$ cat config.mk
export PLATFORM = ihp-sg13g2
export DESIGN_NAME = pipeline_run_control_flat
export DESIGN_NICKNAME = d
export VERILOG_FILES = /design/src/rtl/pipeline_run_control_if.sv /design/src/rtl/pipeline_run_control.sv /design/src/flat_wrapper.sv
export SDC_FILE = /design/constraint.sdc
export NUM_CORES = 1
export LEC_CHECK = 0
export BUFFER_PORTS_ARGS = -buffer_cell sg13g2_buf_2
export CAP_MARGIN = 20
export CORE_MARGIN = 20
export CORE_UTILIZATION = 40
export DETAILED_ROUTE_END_ITERATION = 6
export GPL_TIMING_DRIVEN = 1
export SETUP_SLACK_MARGIN = 0.5
export SLEW_MARGIN = 20
export SYNTH_ARGS = -nofsm -noshare
export SYNTH_HDL_FRONTEND = slang
export SYNTH_SLANG_ARGS = --single-unit
export TNS_END_PERCENT = 5
$ cat constraint.sdc
create_clock -name i_clock -period 2.5 [get_ports i_clock]
set_input_delay 0.5 -clock i_clock [delete_from_list [all_inputs] [get_ports i_clock]]
set_output_delay 0.5 -clock i_clock [all_outputs]
set_load 0.02 [all_outputs]
$ cat src/rtl/pipeline_run_control_if.sv
// -----------------------------------------------------------------------------
// pipeline_run_control_if
//   Bundles the debug-command handshake, the HALT flag from the ID-stage
//   decoder and the enables/status returned by the run sequencer.
//
//   Signals
//     i_cmd_valid   debug command present
//     i_cmd         01 RUN, 10 STEP, 11 ABORT, 00 reserved
//     o_cmd_ready   sequencer can take a command this cycle
//     i_halt        HALT opcode decoded for the instruction in ID
//     o_pipe_enable enable for pipeline registers and register-file writes
//     o_pc_enable   enable for PC update / fetch
//     o_running     sequencer is in RUN, STEP or DRAIN
//     o_halted      sequencer is in HALTED
//     o_done        one-cycle completion pulse
//     o_cycle_count saturating count of enabled cycles
//     o_state       encoded sequencer state
//
//   Modports
//     master : debug/pipeline side (drives command and halt)
//     slave  : the sequencer itself
// -----------------------------------------------------------------------------
interface pipeline_run_control_if #(
  parameter int DATA_WIDTH = 32
);
  logic                  i_cmd_valid;
  logic [1:0]            i_cmd;
  logic                  o_cmd_ready;
  logic                  i_halt;
  logic                  o_pipe_enable;
  logic                  o_pc_enable;
  logic                  o_running;
  logic                  o_halted;
  logic                  o_done;
  logic [DATA_WIDTH-1:0] o_cycle_count;
  logic [2:0]            o_state;

  modport master (
    output i_cmd_valid, i_cmd, i_halt,
    input  o_cmd_ready, o_pipe_enable, o_pc_enable, o_running, o_halted,
           o_done, o_cycle_count, o_state
  );

  modport slave (
    input  i_cmd_valid, i_cmd, i_halt,
    output o_cmd_ready, o_pipe_enable, o_pc_enable, o_running, o_halted,
           o_done, o_cycle_count, o_state
  );
endinterface

$ cat src/rtl/pipeline_run_control.sv
// -----------------------------------------------------------------------------
// pipeline_run_control
//   Execution sequencer for the MIPS pipeline. Gates the global pipeline
//   enable and the PC enable from debug commands (RUN, STEP, ABORT). When the
//   ID-stage decoder flags HALT, fetch is frozen, the in-flight instructions
//   are drained for DRAIN_CYCLES cycles, and completion is reported.
//
//   Parameters
//     DATA_WIDTH   width of the enabled-cycle counter
//     DRAIN_CYCLES cycles run after HALT is seen in ID (EX, MEM, WB); 1..15
//
//   Ports
//     i_clock  system clock, rising edge
//     i_reset  asynchronous, active-low reset
//     bus      pipeline_run_control_if.slave (command, halt, enables, status)
// -----------------------------------------------------------------------------
module pipeline_run_control #(
  parameter int DATA_WIDTH   = 32,
  parameter int DRAIN_CYCLES = 3
) (
  input  logic                   i_clock,
  input  logic                   i_reset,
  pipeline_run_control_if.slave  bus
);

  typedef enum logic [2:0] {
    ST_IDLE   = 3'b000,
    ST_RUN    = 3'b001,
    ST_STEP   = 3'b010,
    ST_DRAIN  = 3'b011,
    ST_HALTED = 3'b100
  } state_t;

  localparam logic [1:0] CMD_RUN   = 2'b01;
  localparam logic [1:0] CMD_STEP  = 2'b10;
  localparam logic [1:0] CMD_ABORT = 2'b11;

  // The drain counter counts down to zero, so the last DRAIN cycle is the one
  // that sees zero; loading DRAIN_CYCLES-1 yields exactly DRAIN_CYCLES cycles.
  localparam logic [3:0] DRAIN_LOAD = 4'(DRAIN_CYCLES - 1);

  state_t                state_q, state_d;
  logic [3:0]            drain_q, drain_d;
  logic                  done_q, done_d;
  logic [DATA_WIDTH-1:0] count_q;
  logic                  clear_count;
  logic                  cmd_ready;
  logic                  cmd_accept;
  logic                  pipe_enable;
  logic                  pc_enable;

  // Ready is a pure state decode so the debug side never waits on i_halt.
  assign cmd_ready  = (state_q != ST_STEP) && (state_q != ST_DRAIN);
  assign cmd_accept = bus.i_cmd_valid && cmd_ready;

  // ---------------------------------------------------------------------------
  // State, drain counter and done pulse registers
  // ---------------------------------------------------------------------------
  // NOTE: sequential state uses non-blocking assignments so every register
  // samples the values from before the edge, independent of statement order.
  always_ff @(posedge i_clock or negedge i_reset) begin
    if (!i_reset) begin
      state_q <= ST_IDLE;
      drain_q <= '0;
      done_q  <= 1'b0;
    end else begin
      state_q <= state_d;
      drain_q <= drain_d;
      done_q  <= done_d;
    end
  end

  // ---------------------------------------------------------------------------
  // Next-state and Moore enables
  // ---------------------------------------------------------------------------
  // NOTE: every signal written here gets a default before the case, otherwise
  // paths that leave it unassigned would infer a latch.
  always_comb begin
    state_d     = state_q;
    drain_d     = drain_q;
    done_d      = 1'b0;
    clear_count = 1'b0;
    pipe_enable = 1'b0;
    pc_enable   = 1'b0;

    case (state_q)
      ST_IDLE: begin
        if (cmd_accept && bus.i_cmd == CMD_RUN) begin
          state_d     = ST_RUN;
          clear_count = 1'b1;
        end else if (cmd_accept && bus.i_cmd == CMD_STEP) begin
          state_d = ST_STEP;
        end
      end

      ST_RUN: begin
        pipe_enable = 1'b1;
        // Stop fetching in the very cycle HALT sits in ID.
        pc_enable   = !bus.i_halt;
        if (cmd_accept && bus.i_cmd == CMD_ABORT) begin
          state_d = ST_IDLE;
        end else if (bus.i_halt) begin
          state_d = ST_DRAIN;
          drain_d = DRAIN_LOAD;
        end
      end

      ST_STEP: begin
        pipe_enable = 1'b1;
        pc_enable   = !bus.i_halt;
        if (bus.i_halt) begin
          state_d = ST_DRAIN;
          drain_d = DRAIN_LOAD;
        end else begin
          state_d = ST_IDLE;
          done_d  = 1'b1;
        end
      end

      ST_DRAIN: begin
        // The PC is frozen on the HALT instruction, so i_halt stays high here
        // and is deliberately not looked at.
        pipe_enable = 1'b1;
        if (drain_q == 4'd0) begin
          state_d = ST_HALTED;
          done_d  = 1'b1;
        end else begin
          drain_d = drain_q - 4'd1;
        end
      end

      ST_HALTED: begin
        if (cmd_accept && bus.i_cmd == CMD_ABORT) begin
          state_d = ST_IDLE;
        end
      end

      default: begin
        state_d = ST_IDLE;
      end
    endcase
  end

  // ---------------------------------------------------------------------------
  // Enabled-cycle counter: saturates at all-ones instead of wrapping
  // ---------------------------------------------------------------------------
  always_ff @(posedge i_clock or negedge i_reset) begin
    if (!i_reset) begin
      count_q <= '0;
    end else if (clear_count) begin
      count_q <= '0;
    end else if (pipe_enable && count_q != {DATA_WIDTH{1'b1}}) begin
      count_q <= count_q + 1'b1;
    end
  end

  // ---------------------------------------------------------------------------
  // Outputs
  // ---------------------------------------------------------------------------
  assign bus.o_cmd_ready   = cmd_ready;
  assign bus.o_pipe_enable = pipe_enable;
  assign bus.o_pc_enable   = pc_enable;
  assign bus.o_running     = (state_q == ST_RUN) || (state_q == ST_STEP) ||
                             (state_q == ST_DRAIN);
  assign bus.o_halted      = (state_q == ST_HALTED);
  assign bus.o_done        = done_q;
  assign bus.o_cycle_count = count_q;
  assign bus.o_state       = state_q;

endmodule

$ cat src/flat_wrapper.sv
// flat-port wrapper written by rule: the top's interface ports become plain ports
module pipeline_run_control_flat 
#(
  parameter int DATA_WIDTH   = 32,
  parameter int DRAIN_CYCLES = 3
)
  (i_clock, i_reset, bus_i_cmd_valid, bus_i_cmd, bus_i_halt, bus_o_cmd_ready, bus_o_pipe_enable, bus_o_pc_enable, bus_o_running, bus_o_halted, bus_o_done, bus_o_cycle_count, bus_o_state);
  pipeline_run_control_if #(.DATA_WIDTH(DATA_WIDTH)) bus_i ();
  input  logic i_clock;
  input  logic i_reset;
  input wire logic [$bits(bus_i.i_cmd_valid)-1:0] bus_i_cmd_valid;
  input wire logic [$bits(bus_i.i_cmd)-1:0] bus_i_cmd;
  input wire logic [$bits(bus_i.i_halt)-1:0] bus_i_halt;
  output wire logic [$bits(bus_i.o_cmd_ready)-1:0] bus_o_cmd_ready;
  output wire logic [$bits(bus_i.o_pipe_enable)-1:0] bus_o_pipe_enable;
  output wire logic [$bits(bus_i.o_pc_enable)-1:0] bus_o_pc_enable;
  output wire logic [$bits(bus_i.o_running)-1:0] bus_o_running;
  output wire logic [$bits(bus_i.o_halted)-1:0] bus_o_halted;
  output wire logic [$bits(bus_i.o_done)-1:0] bus_o_done;
  output wire logic [$bits(bus_i.o_cycle_count)-1:0] bus_o_cycle_count;
  output wire logic [$bits(bus_i.o_state)-1:0] bus_o_state;
  assign bus_i.i_cmd_valid = bus_i_cmd_valid;
  assign bus_i.i_cmd = bus_i_cmd;
  assign bus_i.i_halt = bus_i_halt;
  assign bus_o_cmd_ready = bus_i.o_cmd_ready;
  assign bus_o_pipe_enable = bus_i.o_pipe_enable;
  assign bus_o_pc_enable = bus_i.o_pc_enable;
  assign bus_o_running = bus_i.o_running;
  assign bus_o_halted = bus_i.o_halted;
  assign bus_o_done = bus_i.o_done;
  assign bus_o_cycle_count = bus_i.o_cycle_count;
  assign bus_o_state = bus_i.o_state;
  pipeline_run_control #(.DATA_WIDTH(DATA_WIDTH), .DRAIN_CYCLES(DRAIN_CYCLES)) u_core (.i_clock(i_clock), .i_reset(i_reset), .bus(bus_i));
endmodule
==> flow_summary.json, run 1 <==
{
  "drv_cap": 0,
  "cellPowerDensity_mw_per_mm2": 444.6,
  "clock-sinks": 40,
  "final_max_slew_viol_count": 0,
  "critPathKind": "reg2reg",
  "synth_top_area_frac": 0.4288,
  "numCtsBuffers": 9,
  "grt_pass1_wl_um": 15310,
  "worst_slack_ps": 752.7,
  "crit_path_max_fanout": 8,
  "syn_area_per_cell_um2": 15.08,
  "hold_path.class": "reg2reg",
  "htree_levels": 3,
  "area_growth_pct": 13.38,
  "drt_first_pass_iters": 4,
  "vias_per_cell": 6.319,
  "yosys-top-cells-area": "dfrbpq_1 43%, mux2_1 7.9%, nor2_1 5.2%",
  "n_fill_cell": 683,
  "gp_congestion": 0.5088,
  "synth_area_mm2": 0.004570,
  "finalSetupTns_ps": 0,
  "timing.slew.headroom": 0.8575,
  "num_vias": 2338,
  "critPathLaunchType": "flop",
  "drc_errors": 0,
  "endpoint_kind": "flop",
  "yosysTopAreaCell": "dfrbpq_1",
  "cts_resized": 0,
  "layout-drive-gt1-share": 0.1649,
  "clk_latency_ps": 230,
  "synth_most_common_cell": "dfrbpq_1",
  "wl_metal2_um": 4988,
  "grt_pass1_vias": 2366,
  "drt_iter0_markers": 158,
  "dp_cells": 356,
  "drv_fanout": 0,
  "die_w_um": 146.9,
  "cts-hold-fix-buffers": 0,
  "seq_area_frac_synth": 0.4288,
  "start_util": 0.4203,
  "ant_nets": 0,
  "p_total_mw": 2.304,
  "totalWireLength_um": 9600,
  "dp_hpwl_um": 7338,
  "cp.required_ps": 2600,
  "critPathArrivalTime_ps": 1840,
  "grt_max_degree": 9,
  "synthFlopType": "dfrbpq_1",
  "metal3_length_um": 4320,
  "ctsLongestPathBuffers": 2,
  "portBuffers": 46,
  "peakVddDrop_uv": 3872,
  "die_h_um": 146.9,
  "mappedNetlistNets": 309,
  "grt_setup_unrepaired": "false",
  "period_minus_slack_ps": 1747,
  "taps": 0,
  "root_buffer": "buf_4",
  "finalSetupViolCount": 0,
  "rows": 27,
  "clock-skew-final_ps": 8.028,
  "period_share": 0.6989,
  "antenna_found_initial": 0,
  "gr-usage-all-layers": 0.06213,
  "fin_nets": 378,
  "hold_viol_final": 0,
  "leakage_nw": 371.8,
  "pre_cts_ws_ps": 668.9,
  "core_mm2": 0.01088,
  "clkTransAtPathRegs_ps": 50,
  "max_freq_mhz": 572.3,
  "worst_pin_slew_ps": 357.3,
  "antenna_cells": 0,
  "outcome": "completed",
  "yosys.cell_types.count": 33,
  "dr_wl_metal4_um": 292,
  "yosysWarnings": 1,
  "gr-total-overflow": 0,
  "die-area_mm2": 0.02158,
  "ioPinCount": 47,
  "final_cells": 370,
  "cts_tree": "done",
  "cts_setup_buffers": 0,
  "routedWlPerCell_um": 25.95,
  "postSynthCellCount": 303,
  "ys_seq_elements": 40,
  "r2r_slack_ps": 750,
  "synth_commonest_cells": "40 x dfrbpq_1, 33 x nor2_1, 25 x inv_1"
}
==> per-stage QoR <==
stage	cell area (µm²)	hold slack [ps]	util
finish	5182	304.7	0.4765
floorplan	4570	270.0	-
CTS	5131	302.7	0.4718
global placement	5000	294.9	0.4598
global route	5182	323.1	0.4765
detailed placement	5000	292.1	0.4598
==> power breakdown <==
part / internal, mW / switching (mW) / total (mW)
logic: 0.323 / 0.491 / 0.814
registers: 1.10 / 0.115 / 1.22
clock network: 0.132 / 0.142 / 0.274
total: 1.56 / 0.747 / 2.30
==> cell usage in the layout, fill, tap and decap left out, drive strengths merged <==
cell type / instances
buf: 84
dfrbpq: 40
nor2: 33
inv: 25
mux2: 20
nand4: 18
nor3: 17
nand2: 17
nand3: 17
and2: 15
o21ai: 14
a21oi: 11
nor4: 9
or3: 8
and4: 6
or2: 6
nor2b: 5
a22oi: 4
and3: 4
a21o: 4
a221oi: 4
nand2b: 3
or4: 3
xor2: 1
nand3b: 1
xnor2: 1
==> sequential cells by signal, indices dropped and copies added (netlist names) <==
register / cells
u_core.drain_q: 4
u_core.bus.o_state: 3
u_core.bus.o_done: 1
u_core.bus.o_cycle_count: 32
==> worst paths after layout <==
kind | from | cells after the start | endpoint
hold reg to reg | u_core.drain_q[3] | 2 | u_core.drain_q[3]
min in group asynchronous | i_reset | 1 | u_core.bus.o_cycle_count[12]
hold / removal | u_core.drain_q[3] | 2 | u_core.drain_q[3]
setup reg to reg | u_core.bus.o_cycle_count[8] | 8 | u_core.bus.o_cycle_count[8]
setup / recovery | u_core.bus.o_cycle_count[8] | 8 | u_core.bus.o_cycle_count[8]
max in group asynchronous | i_reset | 3 | u_core.bus.o_cycle_count[4]
==> layout make-up <==
cell class                 count  area (µm²)  share of cell area
sequential                    40        1960              0.3782
clock buffer                   9       130.6             0.02521
multi-input combinational    221        2313              0.4464
timing repair buffer          75       642.3              0.1239
inverter                      25       136.1             0.02626
==> cell families after synthesis <==
group                  Yosys count  share of synthesized area
flip-flops                      40                     0.4288
AND/OR/NAND/NOR                162                     0.3374
buffers and inverters           42                    0.06511
multiplexers                    20                    0.07940
XOR/XNOR                         2                   0.006352
AO/OA/AOI/OAI                   37                    0.08294
==> metal layers <==
layer / track usage / part of all wire / up-vias
Metal1: - / - / 1238
Metal3: 0.09824 / 0.45 / 61
Metal2: 0.1564 / 0.52 / 1039
Metal5: 0 / 0 / -
Metal4: 0.001074 / 0.030 / 0
==> worst max-delay path: stages, from the launching register on <==
cell	delay [ps]
dfrbpq_1	250
nand4_1	130
buf_4	120
nor4_2	160
buf_1	180
and4_1	290
buf_1	210
or4_1	150
nand3_1	110
Power figures use the tool's default switching activity.
==> run 2, diff against run 1 <==
--- a/config.mk
+++ b/config.mk
@@ -5,6 +5,7 @@
 export SDC_FILE = /design/constraint.sdc
 export NUM_CORES = 1
 export LEC_CHECK = 0
+export ABC_AREA = 1
 export BUFFER_PORTS_ARGS = -buffer_cell sg13g2_buf_2
 export CAP_MARGIN = 20
 export CORE_MARGIN = 20
==> constraint.sdc (replaced) <==
create_clock -name i_clock -period 1.6 [get_ports i_clock]
set_input_delay 0.32 -clock i_clock [delete_from_list [all_inputs] [get_ports i_clock]]
set_output_delay 0.32 -clock i_clock [all_outputs]
set_load 0.02 [all_outputs]
==> run 2 against run 1 <==
  * The run now ends with negative setup slack unresolved
  * Non-clock buffer count grew 65
  * Final area up 11%
  * Core utilization rose by 9.1 points
  * Register-to-register slack lost 1700 ps
  * Count of clock-buffer cells in the layout did not move
  * Sequential cell count stayed put
  * Clock power rose by 52%
  * Sequential power increased by 75%
  * Final cell count up 23%
  * Routed wire length decreased by 1.1%
  * Largest cell class unchanged
==> flow_summary.json, run 2 <==
{
  "outcome": "finished, violations left",
  "violations": "negative setup slack",
  "cellPowerDensity_mw_per_mm2": 811.0,
  "cts-hold-fix-buffers": 0,
  "hold_viol_final": 0,
  "peakVddDrop_uv": 6428,
  "gr-usage-all-layers": 0.06617,
  "num_vias": 2472,
  "drt_first_pass_iters": 4,
  "htree_levels": 3,
  "p_total_mw": 4.648,
  "critPathMaxStageDelay_ps": 190,
  "layout-drive-gt1-share": 0.2967,
  "grt_pass1_wl_um": 15210,
  "routedWlPerCell_um": 20.87,
  "clock-sinks": 40,
  "grt_pass1_vias": 2483,
  "period_share": 1.573,
  "antenna_cells": 0,
  "hold_path_end": "u_core.drain_q[3]",
  "wl_metal2_um": 5336,
  "grt_setup_unrepaired": "true",
  "postSynthCellCount": 318,
  "synthFlopType": "dfrbpq_1",
  "yosys-top-cells-area": "dfrbpq_1 46%, nand2_1 14%, nand3_1 7.5%",
  "fin_util": 0.5678,
  "seq_area_frac_synth": 0.4627,
  "die-area_mm2": 0.02042,
  "dp_hpwl_um": 7106,
  "hold_path.class": "reg2reg",
  "rows": 26,
  "r2r_slack_ps": -920,
  "drt_iter0_markers": 140,
  "n_fill_cell": 590,
  "worst_pin_slew_ps": 217.8,
  "core_mm2": 0.01010,
  "dr_wl_metal4_um": 276,
  "hp-start": "u_core.drain_q[3]",
  "drv_fanout": 0,
  "crit_path_max_fanout": 3,
  "synth_area_mm2": 0.004235,
  "cts_tree": "done",
  "syn_area_per_cell_um2": 13.32,
  "cpMostUsedCell": "buf_1",
  "synth_most_common_cell": "nand2_1",
  "ctsLongestPathBuffers": 2,
  "finalSetupViolCount": 32,
  "synth_commonest_cells": "80 x nand2_1, 48 x inv_1, 40 x dfrbpq_1",
  "r2r_start": "u_core.bus.o_cycle_count[1]",
  "worst_slack_ps": -917.1,
  "crit_slowest_cell": "dfrbpq_2",
  "critPathLaunchType": "flop",
  "portBuffers": 46,
  "critPathKind": "reg2reg",
  "taps": 0,
  "yosysTopAreaCell": "dfrbpq_1",
  "critPathArrivalTime_ps": 2630,
  "root_buffer": "buf_4",
  "pre_cts_ws_ps": -757.1,
  "die_w_um": 142.9,
  "endpoint_kind": "flop",
  "start_util": 0.4195,
  "clock-skew-final_ps": 5.052,
  "die_h_um": 142.9,
  "antenna_found_initial": 0,
  "numCtsBuffers": 9,
  "layout_common_cells": "81 x buf_1, 53 x nand2_1, 49 x buf_2, 35 x nand3_1",
  "drv_cap": 0,
  "fin_nets": 463,
  "area_growth_pct": 35.35,
  "ys_seq_elements": 40,
  "holdPathStages": 2,
  "yosys.cell_types.count": 20,
  "grt_max_degree": 9,
  "clkTransAtPathRegs_ps": 40,
  "cp.required_ps": 1710,
  "hold_slack_ps": 291.1,
  "max_freq_mhz": 397.3,
  "gr-total-overflow": 0,
  "clk_latency_ps": 220,
  "ioPinCount": 47,
  "totalWireLength_um": 9498,
  "post-route-cell-area_mm2": 0.005732,
  "period_minus_slack_ps": 2517,
  "drc_errors": 0,
  "mappedNetlistNets": 324,
  "final_common_cell": "buf_1",
  "rr_worst_depth": 30,
  "final_max_slew_viol_count": 0,
  "ant_nets": 0,
  "yosysWarnings": 1,
  "synth_top_area_frac": 0.4627,
  "metal3_length_um": 3843,
  "timing.slew.headroom": 0.9131,
  "largest_register_ff_count": 32,
  "r2r_end": "u_core.bus.o_cycle_count[11]",
  "place_area_mm2": 0.005077,
  "leakage_nw": 300.9,
  "gp_congestion": 0.4775,
  "vias_per_cell": 5.433
}
run 2: changes by cell type after synthesis, moves of 6 or more:
cell	delta
nor2_1	-8
nor3_2	+6
nand2_1	+63
and4_1	-6
nand3_1	+18
mux2_1	-20
nor4_1	-8
inv_1	+23
and2_1	-14
or3_1	-8
run 2: timing repair:
item | 4_1_cts | 5_1_grt
hold endpoints to repair | 0 | 0
pin swaps | 0 | 15
gates resized for setup | 33 | 44
endpoints found under the setup margin | 42 | 43
setup buffers | 22 | 4
run 2: metal layers:
metal | part of all wire | GRT usage
Metal2 | 0.56 | 0.1767
Metal3 | 0.40 | 0.09753
Metal4 | 0.029 | 0
Metal5 | 0.0044 | 0
run 2: worst max-delay path by stage:
| stage | to | cells past startpoint | startpoint |
|---|---|---|---|
| floorplan | u_core.bus.o_cycle_count[7] | 18 | u_core.bus.o_cycle_count[0] |
| global placement | u_core.bus.o_cycle_count[13] | 18 | u_core.bus.o_cycle_count[3] |
| detailed placement | u_core.bus.o_cycle_count[13] | 18 | u_core.bus.o_cycle_count[3] |
| CTS | u_core.bus.o_cycle_count[7] | 18 | u_core.bus.o_cycle_count[1] |
| global route | u_core.bus.o_cycle_count[22] | 19 | u_core.bus.o_cycle_count[1] |
| finish | u_core.bus.o_cycle_count[11] | 30 | u_core.bus.o_cycle_count[1] |
run 2: logic make-up (layout without fill, tap and decap cells):
logic type,count (synthesis),after routing,share of synthesized area
xor gates and xnor gates,9,9,0.03085
and+or+nand+nor,189,189,0.3783
DFF,40,40,0.4627
AOI/OAI and AO/OA,20,20,0.04412
buffers and inverters,60,197,0.08398
run 2: layout make-up:
| class | instances | area (µm²) | area share |
|---|---|---|---|
| Multi-Input combinational cell | 218 | 2083 | 0.3634 |
| Sequential cell | 40 | 1970 | 0.3438 |
| Timing Repair Buffer | 140 | 1250 | 0.2181 |
| Inverter | 48 | 297.6 | 0.05192 |
| Clock buffer | 9 | 130.6 | 0.02279 |
run 2: power by group:
part,internal [mW],switching [mW],total [mW]
registers,1.92,0.207,2.13
clock network,0.206,0.210,0.416
logic,0.871,1.23,2.10
total,3.00,1.65,4.65
run 2: through the flow:
stage               setup TNS (ps)  std cells
floorplan                   -34710        318
detailed placement          -22580        420
finish                      -26650        455
global placement            -18920        420
global route                -34950        455
CTS                         -20510        451
run 2: worst max-delay path, delay by kind of cell (launching register included):
kind	cells	cell delay, ps
and+or+nand+nor	10	820
buffers and inverters	20	1390
DFF	1	190
==> run 3, diff against run 2 <==
--- a/config.mk
+++ b/config.mk
@@ -9,7 +9,7 @@
 export BUFFER_PORTS_ARGS = -buffer_cell sg13g2_buf_2
 export CAP_MARGIN = 20
 export CORE_MARGIN = 20
-export CORE_UTILIZATION = 40
+export CORE_UTILIZATION = 36
 export DETAILED_ROUTE_END_ITERATION = 6
 export GPL_TIMING_DRIVEN = 1
 export SETUP_SLACK_MARGIN = 0.5
==> run 3 against run 2 <==
  * The run still ends with negative setup slack unresolved
  * Power increased by 3.6%
  * Worst setup slack improved by 140 ps
  * First-iteration DRC count is 14% lower
  * Sequential share of layout area up 0.11 points
  * Final cell count down 0.88%
  * Sequential cell count is the same
  * Die area is 7.9% higher
  * Sequential power hardly changed
  * Critical endpoint is now u_core.bus.o_cycle_count[2]
==> flow_summary.json, run 3 (synthesized netlist as in run 2, its figures left out) <==
{
  "cellPowerDensity_mw_per_mm2": 843.7,
  "antenna_cells": 0,
  "period_minus_slack_ps": 2378,
  "fin_nets": 459,
  "root_buffer": "buf_4",
  "metal3_length_um": 4044,
  "period_share": 1.486,
  "rows": 27,
  "ant_nets": 0,
  "worst_slack_ps": -778.0,
  "seq_power_share": 0.441,
  "peakVddDrop_uv": 14170,
  "dp_cells": 428,
  "ctsLongestPathBuffers": 2,
  "clkTransAtPathRegs_ps": 40,
  "critPathKind": "reg2reg",
  "totalWireLength_um": 9653,
  "start_util": 0.3842,
  "worst_pin_slew_ps": 239.2,
  "largest_register_ff_count": 32,
  "area_growth_pct": 34.79,
  "drt_iter0_markers": 121,
  "taps": 0,
  "dp_hpwl_um": 7423,
  "drv_cap": 0,
  "clk_latency_ps": 220,
  "final_common_cell": "buf_1",
  "cts-hold-fix-buffers": 0,
  "gr-total-overflow": 0,
  "fin_util": 0.5179,
  "grt_setup_unrepaired": "true",
  "cp.required_ps": 1710,
  "gr-usage-all-layers": 0.05934,
  "core_mm2": 0.01102,
  "drv_fanout": 0,
  "power_switching_mw": 1.691,
  "portBuffers": 46,
  "outcome": "finished, violations left",
  "vias_per_cell": 5.479,
  "max_freq_mhz": 420.5,
  "gp_congestion": 0.4691,
  "die-area_mm2": 0.02204,
  "critPathLaunchType": "flop",
  "htree_levels": 3,
  "drc_errors": 0,
  "numCtsBuffers": 9,
  "p_total_mw": 4.816,
  "final_max_slew_viol_count": 0,
  "grt_max_degree": 9,
  "hold_path.class": "in2async",
  "internal_power_mw": 3.124,
  "die_h_um": 148.5,
  "place_area_mm2": 0.005158,
  "pre_cts_ws_ps": -758.5,
  "finalSetupTns_ps": -23790,
  "post-route-cell-area_mm2": 0.005708,
  "switching_share": 0.3512,
  "layout_common_cells": "70 x buf_1, 66 x nand2_1, 55 x buf_2, 35 x nand3_1, 35 x dfrbpq_1",
  "n_fill_cell": 679,
  "crit_path_max_fanout": 5,
  "dr_wl_metal4_um": 211,
  "p_clk_frac": 0.089,
  "clock-skew-final_ps": 5.068,
  "cts_tree": "done",
  "hold_viol_final": 0,
  "endpoint_kind": "flop",
  "leakage_nw": 355.9,
  "routedWlPerCell_um": 21.40,
  "grt_pass1_wl_um": 14960,
  "grt_pass1_vias": 2384,
  "timing.slew.headroom": 0.9046,
  "final_cells": 451,
  "num_vias": 2471,
  "antenna_found_initial": 0,
  "die_w_um": 148.5,
  "hold_slack_ps": 299.2,
  "combPwrFrac": 0.470,
  "violations": "negative setup slack",
  "finalSetupViolCount": 32,
  "critPathArrivalTime_ps": 2490,
  "drt_first_pass_iters": 4,
  "clock-sinks": 40,
  "ioPinCount": 47,
  "wl_metal2_um": 5393,
  "layout-drive-gt1-share": 0.2882
}
run 3: cell count changes in the layout (fill, tap and decap cells not counted), sizes merged:
cell | previous run | this run
buf | 149 | 145
run 3: area by class of cell:
cell class / instances / area [µm²] / area share
Clock buffer: 9 / 130.6 / 0.02289
Inverter: 48 / 304.8 / 0.05340
Multi-Input combinational cell: 218 / 2043 / 0.3579
Sequential cell: 40 / 1969 / 0.3449
Timing Repair Buffer: 136 / 1261 / 0.2209
run 3: what timing repair did:
item,in CTS,in global routing
gates resized for setup,33,41
gates cloned,0,0
setup buffers,10,4
pin swaps,2,15
setup endpoints to repair,44,42
run 3: final timing paths:
path	from	to	slack, ps	cells past startpoint
min	i_reset	u_core.bus.o_cycle_count[19]	300	1
max in group asynchronous	i_reset	u_core.bus.o_cycle_count[0]	860	3
max	u_core.bus.o_cycle_count[1]	u_core.bus.o_cycle_count[2]	-780	18
max reg2reg	u_core.bus.o_cycle_count[1]	u_core.bus.o_cycle_count[2]	-780	18
min in group i_clock	u_core.drain_q[2]	u_core.drain_q[2]	300	2
min reg2reg	u_core.drain_q[2]	u_core.drain_q[2]	300	2
run 3: layer usage:
layer | vias to the layer above | global-route usage | share of wire
Metal1 | 1335 | - | -
Metal4 | 2 | 0 | 0.022
Metal5 | - | 0 | 0.00041
Metal3 | 52 | 0.09126 | 0.42
Metal2 | 1082 | 0.1537 | 0.56
run 3: power groups by stage:
stage / combinational, mW / clock [mW] / sequential [mW]
floorplan: 0.837 / 0 / 2.32
global placement: 1.87 / 0 / 2.11
detailed placement: 1.91 / 0 / 2.11
CTS: 2.00 / 0.441 / 2.11
global route: 2.47 / 0.480 / 2.17
finish: 2.26 / 0.427 / 2.13
run 3: critical path, stage by stage, from the launching register on:
cell and delay (ps):
dfrbpq_2 200, nand2_2 60, nor3_2 100, nand4_1 160, nor3_2 110, nand4_1 160, nor3_2 120, nand4_1 160
nor3_2 120, nand4_1 200, nor3_2 120, nand3_1 130, nor3_2 100, nand3_1 130, nand2_2 80, buf_2 110
buf_1 100, nand3_1 80, nand2_1 40
